[src/rtl/dmem_arbiter_ctrl_if.sv]
// rtl/dmem_arbiter_ctrl_if.sv - requester A/B handshake and DataMemory port bundle
interface dmem_arbiter_ctrl_if;
  logic        a_req_valid;
  logic        a_req_ready;
  logic [31:0] a_addr;
  logic        a_we;
  logic [1:0]  a_size;
  logic        a_unsigned;
  logic [31:0] a_wdata;
  logic        a_rsp_valid;
  logic        a_rsp_err;
  logic [31:0] a_rdata;

  logic        b_req_valid;
  logic        b_req_ready;
  logic [31:0] b_addr;
  logic        b_we;
  logic [1:0]  b_size;
  logic        b_unsigned;
  logic [31:0] b_wdata;
  logic        b_rsp_valid;
  logic        b_rsp_err;
  logic [31:0] b_rdata;

  logic [31:0] mem_addr;
  logic [31:0] mem_write_data;
  logic        mem_write_enable;
  logic [31:0] mem_read_data;

  modport slave (
    input  a_req_valid, a_addr, a_we, a_size, a_unsigned, a_wdata,
    output a_req_ready, a_rsp_valid, a_rsp_err, a_rdata,
    input  b_req_valid, b_addr, b_we, b_size, b_unsigned, b_wdata,
    output b_req_ready, b_rsp_valid, b_rsp_err, b_rdata,
    output mem_addr, mem_write_data, mem_write_enable,
    input  mem_read_data
  );

  modport master (
    output a_req_valid, a_addr, a_we, a_size, a_unsigned, a_wdata,
    input  a_req_ready, a_rsp_valid, a_rsp_err, a_rdata,
    output b_req_valid, b_addr, b_we, b_size, b_unsigned, b_wdata,
    input  b_req_ready, b_rsp_valid, b_rsp_err, b_rdata,
    input  mem_addr, mem_write_data, mem_write_enable,
    output mem_read_data
  );
endinterface

[src/rtl/dmem_arbiter_ctrl.sv]
// rtl/dmem_arbiter_ctrl.sv - two-requester DataMemory arbiter with sub-word read-modify-write
module dmem_arbiter_ctrl #(
  parameter bit RR_ENABLE       = 1'b1,
  parameter bit ERR_ON_MISALIGN = 1'b1
) (
  input logic               clk,
  input logic               rst_n,
  dmem_arbiter_ctrl_if.slave bus
);
  typedef enum logic [1:0] {IDLE, EXEC, MERGE, RESP} state_t;

  localparam logic [1:0] SZ_BYTE = 2'b00;
  localparam logic [1:0] SZ_HALF = 2'b01;
  localparam logic [1:0] SZ_WORD = 2'b10;
  localparam logic [1:0] SZ_RSVD = 2'b11;

  state_t      r_state;
  logic        r_last_b;
  logic        r_id_b;
  logic [31:0] r_addr;
  logic        r_we;
  logic [1:0]  r_size;
  logic        r_unsigned;
  logic [31:0] r_wdata;
  logic [31:0] r_rmw_buf;
  logic        r_rsp_valid;
  logic        r_rsp_err;
  logic [31:0] r_rdata;

  logic        w_grant_b;
  logic        w_accept;
  logic        w_err;
  logic        w_sub_store;
  logic        w_word_store;
  logic [4:0]  w_shift;
  logic [31:0] w_rd_shifted;
  logic [31:0] w_load_val;
  logic [31:0] w_mask;
  logic [31:0] w_merged;
  logic [31:0] w_mem_wdata;

  // B wins only when A is idle, or under round-robin when A took the previous grant
  assign w_grant_b = bus.b_req_valid && (!bus.a_req_valid || (RR_ENABLE && !r_last_b));
  assign w_accept  = (r_state == IDLE) && (bus.a_req_valid || bus.b_req_valid);

  assign bus.a_req_ready = (r_state == IDLE) && bus.a_req_valid && !w_grant_b;
  assign bus.b_req_ready = (r_state == IDLE) && w_grant_b;

  assign w_err = (r_size == SZ_RSVD) ||
                 (ERR_ON_MISALIGN && (((r_size == SZ_HALF) && r_addr[0]) ||
                                      ((r_size == SZ_WORD) && (r_addr[1:0] != 2'b00))));
  assign w_sub_store  = r_we && ((r_size == SZ_BYTE) || (r_size == SZ_HALF));
  assign w_word_store = (r_state == EXEC) && r_we && (r_size == SZ_WORD) && !w_err;

  // With forced alignment the ignored low bits simply never reach the lane shift
  always_comb begin
    w_shift = 5'd0;
    w_mask  = 32'hFFFF_FFFF;
    case (r_size)
      SZ_BYTE: begin
        w_shift = {r_addr[1:0], 3'b000};
        w_mask  = 32'h0000_00FF << w_shift;
      end
      SZ_HALF: begin
        w_shift = {r_addr[1], 4'b0000};
        w_mask  = 32'h0000_FFFF << w_shift;
      end
      default: ;
    endcase
  end

  assign w_rd_shifted = bus.mem_read_data >> w_shift;
  assign w_merged     = (r_rmw_buf & ~w_mask) | ((r_wdata << w_shift) & w_mask);

  always_comb begin
    w_load_val = bus.mem_read_data;
    case (r_size)
      SZ_BYTE: w_load_val = {{24{!r_unsigned && w_rd_shifted[7]}}, w_rd_shifted[7:0]};
      SZ_HALF: w_load_val = {{16{!r_unsigned && w_rd_shifted[15]}}, w_rd_shifted[15:0]};
      default: ;
    endcase
  end

  always_comb begin
    w_mem_wdata = 32'h0;
    if (r_state == MERGE)
      w_mem_wdata = w_merged;
    else if (w_word_store)
      w_mem_wdata = r_wdata;
  end

  // Write strobe decodes from state so an asynchronous reset kills it at once
  assign bus.mem_write_enable = w_word_store || (r_state == MERGE);
  assign bus.mem_write_data   = w_mem_wdata;
  assign bus.mem_addr         = {2'b00, r_addr[31:2]};

  assign bus.a_rsp_valid = r_rsp_valid && !r_id_b;
  assign bus.a_rsp_err   = r_rsp_err && !r_id_b;
  assign bus.a_rdata     = r_id_b ? 32'h0 : r_rdata;
  assign bus.b_rsp_valid = r_rsp_valid && r_id_b;
  assign bus.b_rsp_err   = r_rsp_err && r_id_b;
  assign bus.b_rdata     = r_id_b ? r_rdata : 32'h0;

  always_ff @(posedge clk or negedge rst_n) begin
    if (!rst_n) begin
      r_state     <= IDLE;
      r_last_b    <= 1'b1;
      r_id_b      <= 1'b0;
      r_addr      <= 32'h0;
      r_we        <= 1'b0;
      r_size      <= SZ_BYTE;
      r_unsigned  <= 1'b0;
      r_wdata     <= 32'h0;
      r_rmw_buf   <= 32'h0;
      r_rsp_valid <= 1'b0;
      r_rsp_err   <= 1'b0;
      r_rdata     <= 32'h0;
    end else begin
      case (r_state)
        IDLE: begin
          if (w_accept) begin
            r_id_b     <= w_grant_b;
            r_last_b   <= w_grant_b;
            r_addr     <= w_grant_b ? bus.b_addr     : bus.a_addr;
            r_we       <= w_grant_b ? bus.b_we       : bus.a_we;
            r_size     <= w_grant_b ? bus.b_size     : bus.a_size;
            r_unsigned <= w_grant_b ? bus.b_unsigned : bus.a_unsigned;
            r_wdata    <= w_grant_b ? bus.b_wdata    : bus.a_wdata;
            r_state    <= EXEC;
          end
        end
        EXEC: begin
          if (w_err) begin
            r_rsp_valid <= 1'b1;
            r_rsp_err   <= 1'b1;
            r_rdata     <= 32'h0;
            r_state     <= RESP;
          end else if (!r_we) begin
            r_rsp_valid <= 1'b1;
            r_rdata     <= w_load_val;
            r_state     <= RESP;
          end else if (w_sub_store) begin
            r_rmw_buf <= bus.mem_read_data;
            r_state   <= MERGE;
          end else begin
            r_rsp_valid <= 1'b1;
            r_rdata     <= 32'h0;
            r_state     <= RESP;
          end
        end
        MERGE: begin
          r_rsp_valid <= 1'b1;
          r_rdata     <= 32'h0;
          r_state     <= RESP;
        end
        default: begin
          r_rsp_valid <= 1'b0;
          r_rsp_err   <= 1'b0;
          r_rdata     <= 32'h0;
          r_state     <= IDLE;
        end
      endcase
    end
  end
endmodule

[src/flat_wrapper.sv]
// flat-port wrapper written by rule: the top's interface ports become plain ports
module dmem_arbiter_ctrl_flat 
#(
  parameter bit RR_ENABLE       = 1'b1,
  parameter bit ERR_ON_MISALIGN = 1'b1
)
  (clk, rst_n, bus_a_req_valid, bus_a_addr, bus_a_we, bus_a_size, bus_a_unsigned, bus_a_wdata, bus_a_req_ready, bus_a_rsp_valid, bus_a_rsp_err, bus_a_rdata, bus_b_req_valid, bus_b_addr, bus_b_we, bus_b_size, bus_b_unsigned, bus_b_wdata, bus_b_req_ready, bus_b_rsp_valid, bus_b_rsp_err, bus_b_rdata, bus_mem_addr, bus_mem_write_data, bus_mem_write_enable, bus_mem_read_data);
  dmem_arbiter_ctrl_if bus_i ();
  input logic clk;
  input logic rst_n;
  input wire logic [$bits(bus_i.a_req_valid)-1:0] bus_a_req_valid;
  input wire logic [$bits(bus_i.a_addr)-1:0] bus_a_addr;
  input wire logic [$bits(bus_i.a_we)-1:0] bus_a_we;
  input wire logic [$bits(bus_i.a_size)-1:0] bus_a_size;
  input wire logic [$bits(bus_i.a_unsigned)-1:0] bus_a_unsigned;
  input wire logic [$bits(bus_i.a_wdata)-1:0] bus_a_wdata;
  output wire logic [$bits(bus_i.a_req_ready)-1:0] bus_a_req_ready;
  output wire logic [$bits(bus_i.a_rsp_valid)-1:0] bus_a_rsp_valid;
  output wire logic [$bits(bus_i.a_rsp_err)-1:0] bus_a_rsp_err;
  output wire logic [$bits(bus_i.a_rdata)-1:0] bus_a_rdata;
  input wire logic [$bits(bus_i.b_req_valid)-1:0] bus_b_req_valid;
  input wire logic [$bits(bus_i.b_addr)-1:0] bus_b_addr;
  input wire logic [$bits(bus_i.b_we)-1:0] bus_b_we;
  input wire logic [$bits(bus_i.b_size)-1:0] bus_b_size;
  input wire logic [$bits(bus_i.b_unsigned)-1:0] bus_b_unsigned;
  input wire logic [$bits(bus_i.b_wdata)-1:0] bus_b_wdata;
  output wire logic [$bits(bus_i.b_req_ready)-1:0] bus_b_req_ready;
  output wire logic [$bits(bus_i.b_rsp_valid)-1:0] bus_b_rsp_valid;
  output wire logic [$bits(bus_i.b_rsp_err)-1:0] bus_b_rsp_err;
  output wire logic [$bits(bus_i.b_rdata)-1:0] bus_b_rdata;
  output wire logic [$bits(bus_i.mem_addr)-1:0] bus_mem_addr;
  output wire logic [$bits(bus_i.mem_write_data)-1:0] bus_mem_write_data;
  output wire logic [$bits(bus_i.mem_write_enable)-1:0] bus_mem_write_enable;
  input wire logic [$bits(bus_i.mem_read_data)-1:0] bus_mem_read_data;
  assign bus_i.a_req_valid = bus_a_req_valid;
  assign bus_i.a_addr = bus_a_addr;
  assign bus_i.a_we = bus_a_we;
  assign bus_i.a_size = bus_a_size;
  assign bus_i.a_unsigned = bus_a_unsigned;
  assign bus_i.a_wdata = bus_a_wdata;
  assign bus_a_req_ready = bus_i.a_req_ready;
  assign bus_a_rsp_valid = bus_i.a_rsp_valid;
  assign bus_a_rsp_err = bus_i.a_rsp_err;
  assign bus_a_rdata = bus_i.a_rdata;
  assign bus_i.b_req_valid = bus_b_req_valid;
  assign bus_i.b_addr = bus_b_addr;
  assign bus_i.b_we = bus_b_we;
  assign bus_i.b_size = bus_b_size;
  assign bus_i.b_unsigned = bus_b_unsigned;
  assign bus_i.b_wdata = bus_b_wdata;
  assign bus_b_req_ready = bus_i.b_req_ready;
  assign bus_b_rsp_valid = bus_i.b_rsp_valid;
  assign bus_b_rsp_err = bus_i.b_rsp_err;
  assign bus_b_rdata = bus_i.b_rdata;
  assign bus_mem_addr = bus_i.mem_addr;
  assign bus_mem_write_data = bus_i.mem_write_data;
  assign bus_mem_write_enable = bus_i.mem_write_enable;
  assign bus_i.mem_read_data = bus_mem_read_data;
  dmem_arbiter_ctrl #(.RR_ENABLE(RR_ENABLE), .ERR_ON_MISALIGN(ERR_ON_MISALIGN)) u_core (.clk(clk), .rst_n(rst_n), .bus(bus_i));
endmodule
[config.mk]
export PLATFORM = ihp-sg13g2
export DESIGN_NAME = dmem_arbiter_ctrl_flat
export DESIGN_NICKNAME = d
export VERILOG_FILES = /design/src/rtl/dmem_arbiter_ctrl_if.sv /design/src/rtl/dmem_arbiter_ctrl.sv /design/src/flat_wrapper.sv
export SDC_FILE = /design/constraint.sdc
export NUM_CORES = 1
export LEC_CHECK = 0
export BUFFER_PORTS_ARGS = -buffer_cell sg13g2_buf_2
export CAP_MARGIN = 40
export CORE_UTILIZATION = 50
export CTS_CLUSTER_SIZE = 4
export DETAILED_ROUTE_END_ITERATION = 12
export PLACE_DENSITY = 0.88
export SETUP_SLACK_MARGIN = 0.4
export SLEW_MARGIN = 40
export SYNTH_ARGS = -nofsm -noshare
export SYNTH_HDL_FRONTEND = slang
export SYNTH_SLANG_ARGS = --single-unit
[constraint.sdc]
create_clock -name clk -period 1.7 [get_ports clk]
set_input_delay 0.085 -clock clk [delete_from_list [all_inputs] [get_ports clk]]
set_output_delay 0.085 -clock clk [all_outputs]
set_load 0.005 [all_outputs]
==> summary by stage, run 1 <==
Run status
The flow ran to the end, but the final reports show violations. The checks that failed: fanout limit, setup timing.

Yosys
Synthesis handed over a netlist of 836 instances. The share of the Yosys chip area taken by registers is 49.34%. The synthesized design contains 138 register bits. The post-synthesis cell type with the largest combined area is dfrbpq_1. Sorting the synthesized cells by area gives the leading types as dfrbpq_1 49%, mux2_1 9.4%, nand2_1 8.7%.

The average instance area after synthesis is 16.39 µm². The netlist area before placement is 13710 µm². The area share of the largest cell type after synthesis is 49.34%. The synthesized netlist contains 31 unique library cells. The predominant post-synthesis flop cell is dfrbpq_1. The count of warnings emitted by yosys is 1.

Drt
The first-pass iteration count of the detailed router is 5. For this block, the initial DRC count from the detailed router was 1013. The detail route stage leaves a number of antenna-violating nets equal to 0. After detailed routing, the average wire length per cell comes to 36.61 µm. The uppermost signal routing layer after detailed routing is Metal5. The sum of routed wire length over all layers is 52350 µm. The DRC violations left is 0.

After detailed routing, the number of vias per cell comes to 6.766. The total via count in the routed design is 9676. The wire length on Metal2 is 23730 µm. The routed length on Metal4 is 6541 µm. The amount of wire on Metal3 after detailed routing is 21780 µm.

Pwr
The worst ir drop on vdd is 0.04319 V. The cell-internal power is 12390 µW. In this run, flip-flops and latches consume 43.0% of the power.

The analysis attributes to net switching a power of 5218 µW. The share of total power consumed by net switching is 29.63%. The combinational group share of total power is 34.0%. The clock network accounts for 23.0% of the total power. Summed over all cells, the static leakage comes to 0.6006 µW. In this run the power density over the cells is 816.6 nW/µm².

Floorplanning
The die is 200.6 µm wide. The core box area is 26840 µm². The starting density of the core is 51.07%.

The die height is 200.6 µm. Tap insertion was completed with 0 tapcells. In this run the count of I/O pins placed on the die edge is 307. The die covers 40230 µm². The cell row count is 43.

Place
The routability congestion estimate is 0.6209. The final HPWL from detailed placement is 30840 µm. The worst slack after detailed placement is 160.3 ps. Port buffering added 304 buffers.

The post-place instance area is 16470 µm².

Cells and area
The synthesis-to-layout area growth is 57.36%. After filler insertion, the fill cell instance count of the layout stands at 818. Cells fill 80.36% of the core in the end. The most frequent standard cell in the layout excluding fill and tap cells is buf_2. Cells with a size suffix above 1 make up 32.38% of the layout.

The final-stage net count is 1594. The area of all placed cells without fillers is 21570 µm². The number of diodes added for antenna fixing is 0. In the layout the commonest cells are 327 x buf_2, 164 x dlygate4sd3_1, 147 x nand2_1.

Timing
The max-fanout violation count was 1. The number of max-slew violations in the final report is 0. The number of endpoints with negative hold slack in the final report is 0. The post-route fraction of the period consumed by the critical path is 101.7%. Setup violations remaining at the end of the flow were counted as 1. In the final timing run, aggregate negative setup slack is -28.52 ps. Setup repair after global routing could not meet its margin everywhere. For the finished layout, the period the worst path requires is 1729 ps.

At the pin with the least slew margin, the transition time is 276.3 ps. Clock skew on the completed layout was measured at 10.87 ps. The worst pin sits at a relative slew slack of 88.98%. Derived from the worst setup path, the maximum achievable clock frequency is 578.5 MHz. The post-layout worst setup margin is -28.52 ps.

Worst hold path
The tightest min-delay check is of the primary input to flop type.

Global route
The total global routing overflow is 0. The largest net degree at the start of global routing is 17. Global routing consumed, over all layers together, 16.83% of the routing resources.

The first global-routing pass estimated 74370 µm of wire. The number of antenna violations at the first check in global routing is 0. The via count of the first global-routing pass came to 9202.

Setup path
The critical path start-end classification is flop to primary output. The worst register-to-register path has a setup slack of 130 ps. STA classifies the critical path endpoint as a primary output.

For the worst setup path, the data required time is 1620 ps. STA classifies the critical path startpoint as a flop. Data on the critical path arrives at its endpoint at 1640 ps. In this run the worst path has a maximum fanout of 8.

Clocking
TritonCTS created 49 clock buffers. The H-tree depth reported by CTS is 5. The clock transition at the registers of the reported paths is 20 ps. The clock tree from TritonCTS is done. The clock net in this run drives a total of 138 sinks. The root buffer cell is buf_8. The maximum number of buffers from clock root to sink is 3.

For the worst-skew pair, the clock arrives at the later sink with an insertion delay of 370 ps.

Run
The number of maximum-capacitance constraint violations is 0.
-- sequential cells by signal, summed over array words and instances, names as in the netlist --
signal / flops
u_core.r_addr: 32
u_core.r_rsp_valid: 1
u_core.r_state: 2
u_core.r_id_b: 1
u_core.r_rdata: 32
u_core.r_rmw_buf: 32
u_core.r_size: 2
u_core.r_unsigned: 1
u_core.r_wdata: 32
u_core.r_rsp_err: 1
u_core.r_last_b: 1
u_core.r_we: 1
-- power groups by stage --
stage          Combinational, µW  Clock [µW]  Sequential (µW)
3_5_place_dp                4670           0             7480
6_report                    5990        4040             7580
3_3_place_gp                4500           0             7460
5_1_grt                     6370        4210             7680
2_1_floorplan               3260           0             7000
4_1_cts                     5400        4000             7470
-- final cells by class --
cell class | instances | area, µm² | share of cell area, %
clock buffers | 49 | 1504 | 6.974
clock inverters | 10 | 54.43 | 0.2524
inverters | 37 | 203.2 | 0.9422
multi-input cells | 564 | 6027 | 27.95
flip-flops and latches | 138 | 6775 | 31.41
tie cells | 2 | 14.52 | 0.06730
repair buffers | 630 | 6989 | 32.41
-- routing by layer --
layer   vias to the layer above  global-route usage (%)
Metal5                        -                 0.07068
Metal4                       40                   2.962
Metal3                      891                   24.56
Metal2                     4605                   41.86
Metal1                     4140                       -
-- kinds of logic (layout without fill, tap and decap cells) --
family,Yosys count,after routing,synth area share [%]
buffers and inverters,133,726,7.442
other,1,2,0.05297
AND/OR/NAND/NOR,312,312,18.67
multiplexers,78,78,11.35
flip-flops,138,138,49.34
AO/OA/AOI/OAI,174,174,13.15
-- Yosys cell counts (all sizes together), types with 5 or more instances --
| library cell | number |
|---|---|
| dfrbpq | 138 |
| a21oi | 15 |
| and2 | 35 |
| mux4 | 7 |
| nand3 | 15 |
| a22oi | 108 |
| nor3 | 5 |
| nor2b | 41 |
| nand2 | 176 |
| buf | 96 |
| nor2 | 26 |
| o21ai | 45 |
| mux2 | 71 |
| inv | 37 |
| nand2b | 7 |
-- through the flow --
| step | instances | power, µW | hold slack, ps |
|---|---|---|---|
| 5_1_grt | 1430 | 18260 | 13.90 |
| 3_5_place_dp | 1153 | 12150 | 247.3 |
| 3_3_place_gp | 1153 | 11960 | 243.1 |
| 6_report | 1430 | 17610 | 21.86 |
| 4_1_cts | 1418 | 16870 | 0.8858 |
| 2_1_floorplan | 837 | 10260 | 178.5 |
-- worst max-delay path: stages, from the launching register on --
cell and delay, ps:
dfrbpq_2 190, buf_8 80, nor3_2 110, nand4_1 210, a221oi_1 230, buf_4 180
a22oi_1 100, inv_1 70, buf_2 90
-- final timing paths --
path	startpoint	endpoint	cells after the start
worst max-delay path	u_core.r_size[0]	bus_mem_write_data[6]	8
worst min-delay path	bus_b_wdata[31]	u_core.r_wdata[31]	3
worst max register to register	u_core.r_size[0]	u_core.r_rdata[18]	15
worst min register to register	u_core.r_rmw_buf[3]	u_core.r_rmw_buf[3]	1
max in group asynchronous	rst_n	u_core.r_size[0]	3
min in group asynchronous	rst_n	u_core.r_addr[24]	2
-- repair_timing --
item	4_1_cts	5_1_grt
endpoints found under the setup margin	142	131
hold buffers	165	1
setup buffers	41	11
gates resized for setup	80	35
hold endpoints to repair	111	1
pin swaps	52	7
Note: power is estimated with default switching activity, not from simulation.
==> run 2: changes to the inputs <==
==> constraint.sdc (replaced) <==
create_clock -name clk -period 1.7 [get_ports clk]
set_input_delay 0.085 -clock clk [delete_from_list [all_inputs] [get_ports clk]]
set_output_delay 0.085 -clock clk [all_outputs]
set_load 0.02 [all_outputs]
==> run 2 against run 1 <==
Against the previous run: the run still ends with fanout limit, setup timing unresolved; first-iteration DRC count grew 16%; final area grew 2.4%; worst hold slack lost 2.4 ps; sequential power is essentially flat; global-route usage shrank 0.051 points; register-to-register slack is essentially flat; critical path depth grew 4; flip-flop and latch count is the same; sequential share of layout area shrank 0.74 points; clock skew is essentially flat; die area is the same; non-clock buffer count grew 13; critical endpoint is now bus_mem_write_enable; largest power group unchanged; highest routed layer unchanged.
==> summary by stage, run 2 (synthesis results as in run 1) <==
Place
The routability congestion estimate was 0.6144 (was 0.6209). The port buffer count is 304 (unchanged). The final HPWL from detailed placement was 30120 µm (was 30840 µm).

Pwr
The cell-internal power is 12730 µW (was 12390 µW). The share of power burned in the clock network is 21.9% (was 23.0%). The worst ir drop on vdd is 0.01835 V (was 0.04319 V).

The part of the power in registers is 40.2% (was 43.0%). The static leakage is 0.5850 µW (was 0.6006 µW). The power density over the cells was 857.2 nW/µm² (was 816.6 nW/µm²). The net switching power came to 6196 µW (was 5218 µW). The power consumption is 18930 µW (was 17610 µW). The combinational group share of total power was 37.9% (was 34.0%). The share of total power consumed by net switching was 32.73% (was 29.63%).

Run status
Status: finished with violations (unchanged). Failing checks: fanout limit, setup timing (unchanged).

Floorplanning
The core box area is 26840 µm² (unchanged). The number of tap instances is 0 (unchanged). The die height came to 200.6 µm (unchanged). The width of the die is 200.6 µm (unchanged). The full die area is 40230 µm² (unchanged). The cell row count is 43 (unchanged). The starting density of the core was 51.07% (unchanged). The top-level port count is 307 (unchanged).

Cells and area
The most frequent standard cell in the layout excluding fill and tap cells is buf_2 (unchanged). The ratio of cells with drive above 1 in the final layout is 34.03% (was 32.38%). The final-stage net count is 1607 (was 1594). The number of diodes added for antenna fixing came to 0 (unchanged). Commonest non-fill, non-tap cells in the layout: 324 x buf_2, 160 x dlygate4sd3_1, 140 x nand2_1 (was 327 x buf_2, 164 x dlygate4sd3_1, 147 x nand2_1). The synthesis-to-layout area growth is 61.12% (was 57.36%).

Setup path
The beginning of the critical path is u_core.r_size[0] (unchanged). The sort of element at the end of the critical path is a primary output (unchanged). The reg2reg setup slack is 130 ps (about the same). The data required time at the worst endpoint is 1620 ps (about the same). The critical path start-end classification is flop to primary output (unchanged). The critical path arrival is 1720 ps (was 1640 ps). The number of cell instances on the worst register-to-register path is 11 (was 15).

The start of the worst register-to-register path was u_core.r_size[0] (unchanged). The destination of the worst register-to-register timing path is u_core.r_rdata[11] (was u_core.r_rdata[18]). The element type at the critical path start is a flop (unchanged). The largest driver fanout on the critical path came to 2 (was 8).

Timing
The number of max-slew violations in the final report was 0 (unchanged). The worst clock skew is 10.81 ps (was 10.87 ps). The sum of negative setup slack is -966.9 ps (was -28.52 ps). The worst slew margin relative to its limit came to 86.88% (was 88.98%). The total setup violations reported at the end of the flow is 18 (was 1). The slew at the pin with the worst max-slew slack is 329.1 ps (was 276.3 ps). The maximum clock frequency was 552.8 MHz (was 578.5 MHz).

The final-layout worst hold slack is 19.49 ps (was 21.86 ps). The time the worst path needs with I/O delays and setup is 1809 ps (was 1729 ps). The post-layout worst setup margin is -109.0 ps (was -28.52 ps). The post-route fraction of the period consumed by the critical path was 106.4% (was 101.7%). RSZ-0062 raised after global routing: yes (unchanged). The max-fanout violation count is 1 (unchanged).

The number of endpoints with negative hold slack in the final report is 0 (unchanged).

Global route
The via count of the first global-routing pass is 9121 (was 9202). The total global routing overflow is 0 (unchanged). The total global routing track utilization is 16.78% (was 16.83%).

The largest net degree at the start of global routing was 17 (unchanged). The number of antenna violations at the first check in global routing is 0 (unchanged). The global-route wire length before repair was 74150 µm (was 74370 µm).

Run
The number of maximum-capacitance constraint violations is 0 (unchanged).

Drt
The final antenna-violating net count was 0 (unchanged). The routed length on Metal4 is 8761 µm (was 6541 µm). The routed via count divided by cell count is 6.893 (was 6.766). The uppermost signal routing layer after detailed routing is Metal5 (unchanged). The sum of routed wire length over all layers was 56120 µm (was 52350 µm). The amount of wire on Metal3 after detailed routing came to 22450 µm (was 21780 µm).

The DRC violations left came to 0 (unchanged). The average routed wire per standard cell is 38.89 µm (was 36.61 µm). The total via count in the routed design was 9947 (was 9676). The wire length on Metal2 is 24690 µm (was 23730 µm). The first-pass iteration count of the detailed router is 5 (unchanged). The DRC marker count from the first detailed-route iteration was 1178 (was 1013).

Worst hold path
The worst hold path cell count came to 4 (was 3). The launch point of the worst hold path is bus_b_wdata[30] (was bus_b_wdata[31]). The class of the tightest hold or removal check was primary input to flop (unchanged).

The terminating pin of the worst hold path is u_core.r_wdata[30] (was u_core.r_wdata[31]).

Clocking
The root buffer cell is buf_8 (unchanged). The H-tree depth reported by CTS is 5 (unchanged). The maximum number of buffers from clock root to sink is 3 (unchanged). The clock tree from TritonCTS is done (unchanged). The CTS buffer count is 49 (unchanged). The clock latency of the later-clocked register in the worst-skew pair is 370 ps (about the same). The TritonCTS sink count was 138 (unchanged). The clock transition at the registers of the reported paths was 30 ps (was 20 ps).
[run 2: worst max path at each step]
stage,slack (ps),cells past startpoint,to
floorplan,460,8,u_core.r_rdata[26]
global placement,250,6,u_core.r_rdata[21]
detailed placement,190,6,u_core.r_rdata[21]
CTS,110,12,bus_mem_write_enable
global route,-160,12,bus_mem_write_enable
finish,-110,12,bus_mem_write_enable
[run 2: power by group through the flow]
stage | registers [µW] | logic [µW] | clock network, µW
6_report | 7610 | 7180 | 4140
4_1_cts | 7470 | 5910 | 4030
3_5_place_dp | 7470 | 5290 | 0
3_3_place_gp | 7460 | 5150 | 0
2_1_floorplan | 7000 | 3850 | 0
5_1_grt | 7710 | 7520 | 4280
[run 2: layer usage]
| layer | global-route usage, % | up-vias |
|---|---|---|
| Metal1 | - | 4183 |
| Metal2 | 41.18 | 4688 |
| Metal3 | 24.18 | 1025 |
| Metal4 | 3.905 | 51 |
| Metal5 | 0.05301 | - |
[run 2: final cells by class]
type	instances	area (µm²)
tie	2	14.52
sequential	138	6773
inverter	37	212.3
clock buffer	49	1504
clock inverter	10	54.43
timing repair buffer	643	7461
multi-input combinational	564	6064
fill	779	4756
[run 2: through the flow]
stage / util (%) / area [µm²] / setup WS, ps / std cells
floorplan: - / 13710 / 461.1 / 837
global placement: 61.52 / 16510 / 249.6 / 1151
detailed placement: 61.52 / 16510 / 186.1 / 1151
CTS: 79.27 / 21270 / 111.5 / 1405
global route: 82.28 / 22080 / -158.2 / 1443
finish: 82.28 / 22080 / -109.0 / 1443
[run 2: worst max-delay path, cell delays in order, from the launching register on]
cell      delay [ps]
dfrbpq_2         190
buf_8             70
nor3_2            90
nand4_1          260
buf_2            160
buf_1             80
buf_1             60
buf_1             60
buf_1             70
buf_1             70
buf_1             80
nand2_2           60
buf_8             90
[run 2: what timing repair did]
item,4_1_cts,5_1_grt
hold buffers,160,0
gates cloned,0,0
pin swaps,44,48
setup buffers,35,38
hold endpoints to repair,110,0
resized for setup,62,73
setup endpoints to repair,165,145
==> run 3: changes to the inputs <==
--- a/config.mk
+++ b/config.mk
@@ -7,7 +7,9 @@
 export LEC_CHECK = 0
 export BUFFER_PORTS_ARGS = -buffer_cell sg13g2_buf_2
 export CAP_MARGIN = 40
+export CORE_MARGIN = 20
 export CORE_UTILIZATION = 50
+export CTS_BUF_LIST = sg13g2_buf_2
 export CTS_CLUSTER_SIZE = 4
 export DETAILED_ROUTE_END_ITERATION = 12
 export PLACE_DENSITY = 0.88
==> run 3 against run 2 <==
Against the previous run: the run still ends with fanout limit, setup timing unresolved; core utilization decreased by 1.0 points; maximum frequency fell by 4.1%; die area grew 5.0%; first-iteration DRC count decreased by 3.5%; critical path depth down 4; critical path type unchanged.
==> summary by stage, run 3 (synthesis results as in run 1) <==
Cells and area
The ratio of cells with drive above 1 in the final layout is 34.57% (was 34.03%). The area of all placed cells without fillers came to 21800 µm² (was 22080 µm²). The final-stage net count is 1625 (was 1607). The register cell area after layout is 6773 µm² (unchanged). The count of fill cells added during filler insertion came to 841 (was 779). The number of diodes added for antenna fixing is 0 (unchanged). Commonest non-fill, non-tap cells in the layout: 369 x buf_2, 172 x dlygate4sd3_1, 143 x nand2_1 (was 324 x buf_2, 160 x dlygate4sd3_1, 140 x nand2_1). The combined area of the multi-input logic cells is 6051 µm² (was 6064 µm²).

The synthesis-to-layout area growth was 59.08% (was 61.12%). The most frequent standard cell in the layout excluding fill and tap cells is buf_2 (unchanged).

Setup path
Cell Chain, Critical Path: nor3_2, nand4_1, buf_2, a221oi_1, buf_2, a22oi_1, inv_1, buf_2 (was buf_8, nor3_2, nand4_1, buf_2, buf_1, buf_1, buf_1, buf_1, buf_1, buf_1, nand2_2, buf_8). The reg2reg setup slack was -110 ps (was 130 ps). The critical path arrival came to 1800 ps (was 1720 ps). The family of cells with the greatest summed delay on the critical path was buffers and inverters (unchanged).

The highest-delay cell along the critical path is dfrbpq_2 (was nand4_1). The most frequent cell on the critical path is buf_2 (was buf_1). The data required time at the worst endpoint is 1620 ps (about the same). The largest driver fanout on the critical path is 8 (was 2). The start of the worst register-to-register path is u_core.r_size[0] (unchanged). The number of cell instances on the worst register-to-register path is 17 (was 11). The destination of the worst register-to-register timing path is u_core.r_rdata[25] (was u_core.r_rdata[11]). The buffers plus inverters on the worst setup path is 4 (was 9). The critical path start-end classification is flop to primary output (unchanged). The element type at the critical path start is a flop (unchanged).

The delay contributed by the slowest stage of the critical path was 230 ps (was 260 ps). The sort of element at the end of the critical path is a primary output (unchanged).

Drt
The DRC marker count from the first detailed-route iteration came to 1137 (was 1178). The sum of routed wire length over all layers came to 55310 µm (was 56120 µm). The routed length on Metal4 is 7921 µm (was 8761 µm).

The routed via count divided by cell count is 6.754 (was 6.893). The wire length on Metal2 is 24830 µm (was 24690 µm). The average routed wire per standard cell was 37.86 µm (was 38.89 µm). The first-pass iteration count of the detailed router was 5 (unchanged). The amount of wire on Metal3 after detailed routing is 22310 µm (was 22450 µm). The final antenna-violating net count is 0 (unchanged). The DRC violations left was 0 (unchanged). The total via count in the routed design came to 9868 (was 9947).

Run status
Failing checks: fanout limit, setup timing (unchanged). Status: finished with violations (unchanged).

Worst hold path
The terminating pin of the worst hold path is u_core.r_addr[5] (was u_core.r_wdata[30]). The class of the tightest hold or removal check is primary input to flop (unchanged). The launch point of the worst hold path is bus_a_addr[5] (was bus_b_wdata[30]). The worst hold path cell count was 4 (unchanged).

Timing
The maximum clock frequency is 529.9 MHz (was 552.8 MHz). The post-layout worst setup margin is -187.2 ps (was -109.0 ps). The time the worst path needs with I/O delays and setup is 1887 ps (was 1809 ps). The slew at the pin with the worst max-slew slack is 412.3 ps (was 329.1 ps).

The total setup violations reported at the end of the flow is 49 (was 18). The final-layout worst hold slack is 179.6 ps (was 19.49 ps). The post-route fraction of the period consumed by the critical path is 111.0% (was 106.4%). The max-fanout violation count was 1 (unchanged). The worst slew margin relative to its limit is 83.56% (was 86.88%). The worst clock skew was 36.22 ps (was 10.81 ps). RSZ-0062 raised after global routing: yes (unchanged).

The number of max-slew violations in the final report is 0 (unchanged). The number of endpoints with negative hold slack in the final report is 0 (unchanged).

Global route
The total global routing overflow is 0 (unchanged). The global-route wire length before repair is 73990 µm (was 74150 µm). The via count of the first global-routing pass came to 9193 (was 9121). The total global routing track utilization was 16.01% (was 16.78%). The number of antenna violations at the first check in global routing came to 0 (unchanged).

The largest net degree at the start of global routing is 17 (unchanged).

Clocking
The root buffer cell is buf_2 (was buf_8). The CTS buffer count is 49 (unchanged). The clock latency of the later-clocked register in the worst-skew pair came to 450 ps (was 370 ps). The maximum number of buffers from clock root to sink is 3 (unchanged).

The clock transition at the registers of the reported paths came to 70 ps (was 30 ps). The TritonCTS sink count is 138 (unchanged). The clock tree from TritonCTS is done (unchanged). The H-tree depth reported by CTS is 5 (unchanged).

Floorplanning
The top-level port count is 307 (unchanged). The width of the die is 205.6 µm (was 200.6 µm). The starting density of the core is 51.07% (unchanged). The number of tap instances is 0 (unchanged). The die height came to 205.6 µm (was 200.6 µm). The cell row count is 43 (unchanged). The full die area is 42260 µm² (was 40230 µm²). The core box area is 26840 µm² (unchanged).

Place
The port buffer count is 304 (unchanged). The post-place instance area is 16540 µm² (was 16510 µm²). The routability congestion estimate is 0.6481 (was 0.6144). The final HPWL from detailed placement is 31490 µm (was 30120 µm).

Run
The number of maximum-capacitance constraint violations came to 0 (unchanged).

Pwr
The power consumption is 16490 µW (was 18930 µW). The worst ir drop on vdd is 0.02032 V (was 0.01835 V). The power density over the cells is 756.1 nW/µm² (was 857.2 nW/µm²). The static leakage was 0.5822 µW (was 0.5850 µW).
## run 3: changes by cell type in the layout (fill, tap and decap cells not counted), sizes merged
cell / change
dlygate4sd3: +12
buf: +6
## run 3: repair_timing
item                       in CTS  in global routing
hold endpoints to repair      127                  5
pin swaps                      44                 40
hold buffers                  170                  2
setup buffers                  51                 19
setup endpoints to repair     155                197
gates resized for setup        79                136
## run 3: cell type report
cell class | count | share of cell area [%]
inverter | 37 | 0.9403
clock buffer | 49 | 2.039
clock inverter | 10 | 0.2496
multi-input combinational | 564 | 27.75
tie | 2 | 0.06657
timing repair buffer | 661 | 37.89
sequential | 138 | 31.06
## run 3: worst max-delay path by stage
stage / slack (ps) / cells past startpoint / end / start
3_3_place_gp: 270 / 6 / u_core.r_rdata[23] / u_core.r_addr[0]
3_5_place_dp: 190 / 6 / u_core.r_rdata[31] / u_core.r_addr[0]
5_1_grt: -310 / 8 / bus_mem_write_data[5] / u_core.r_size[0]
6_report: -190 / 8 / bus_mem_write_data[5] / u_core.r_size[0]
4_1_cts: 40 / 8 / bus_mem_write_data[6] / u_core.r_addr[1]
2_1_floorplan: 460 / 8 / u_core.r_rdata[26] / u_core.r_addr[0]
## run 3: per-layer routing
| metal | part of all wire, % | up-vias | GRT usage (%) |
|---|---|---|---|
| Metal1 | - | 4200 | - |
| Metal2 | 45 | 4629 | 38.89 |
| Metal3 | 40 | 994 | 23.20 |
| Metal4 | 14 | 45 | 4.326 |
| Metal5 | 0.43 | - | 0 |
## run 3: through the flow
stage | util [%] | setup TNS [ps] | setup WS, ps | instances
final | 81.24 | -3925 | -187.2 | 1461
after global placement | 61.64 | 0 | 266.3 | 1160
after global routing | 81.24 | -9700 | -306.0 | 1461
after floorplan | - | 0 | 461.1 | 837
after CTS | 76.45 | 0 | 43.56 | 1440
after detailed placement | 61.64 | 0 | 192.5 | 1160
## run 3: where the power goes
part | internal [µW] | switching [µW]
sequential | 6540 | 985
clock | 586 | 923
combinational | 3650 | 3800
## run 3: worst reg2reg max path: stages, from the launching register on
cell	delay (ps)
dfrbpq_2	230
nor3_2	150
buf_1	100
buf_2	80
nand2_2	70
buf_1	90
buf_1	80
buf_1	70
buf_1	70
buf_1	60
buf_1	60
buf_1	60
buf_1	70
nor3_2	140
buf_2	120
buf_8	80
a22oi_1	70
nand2_1	60
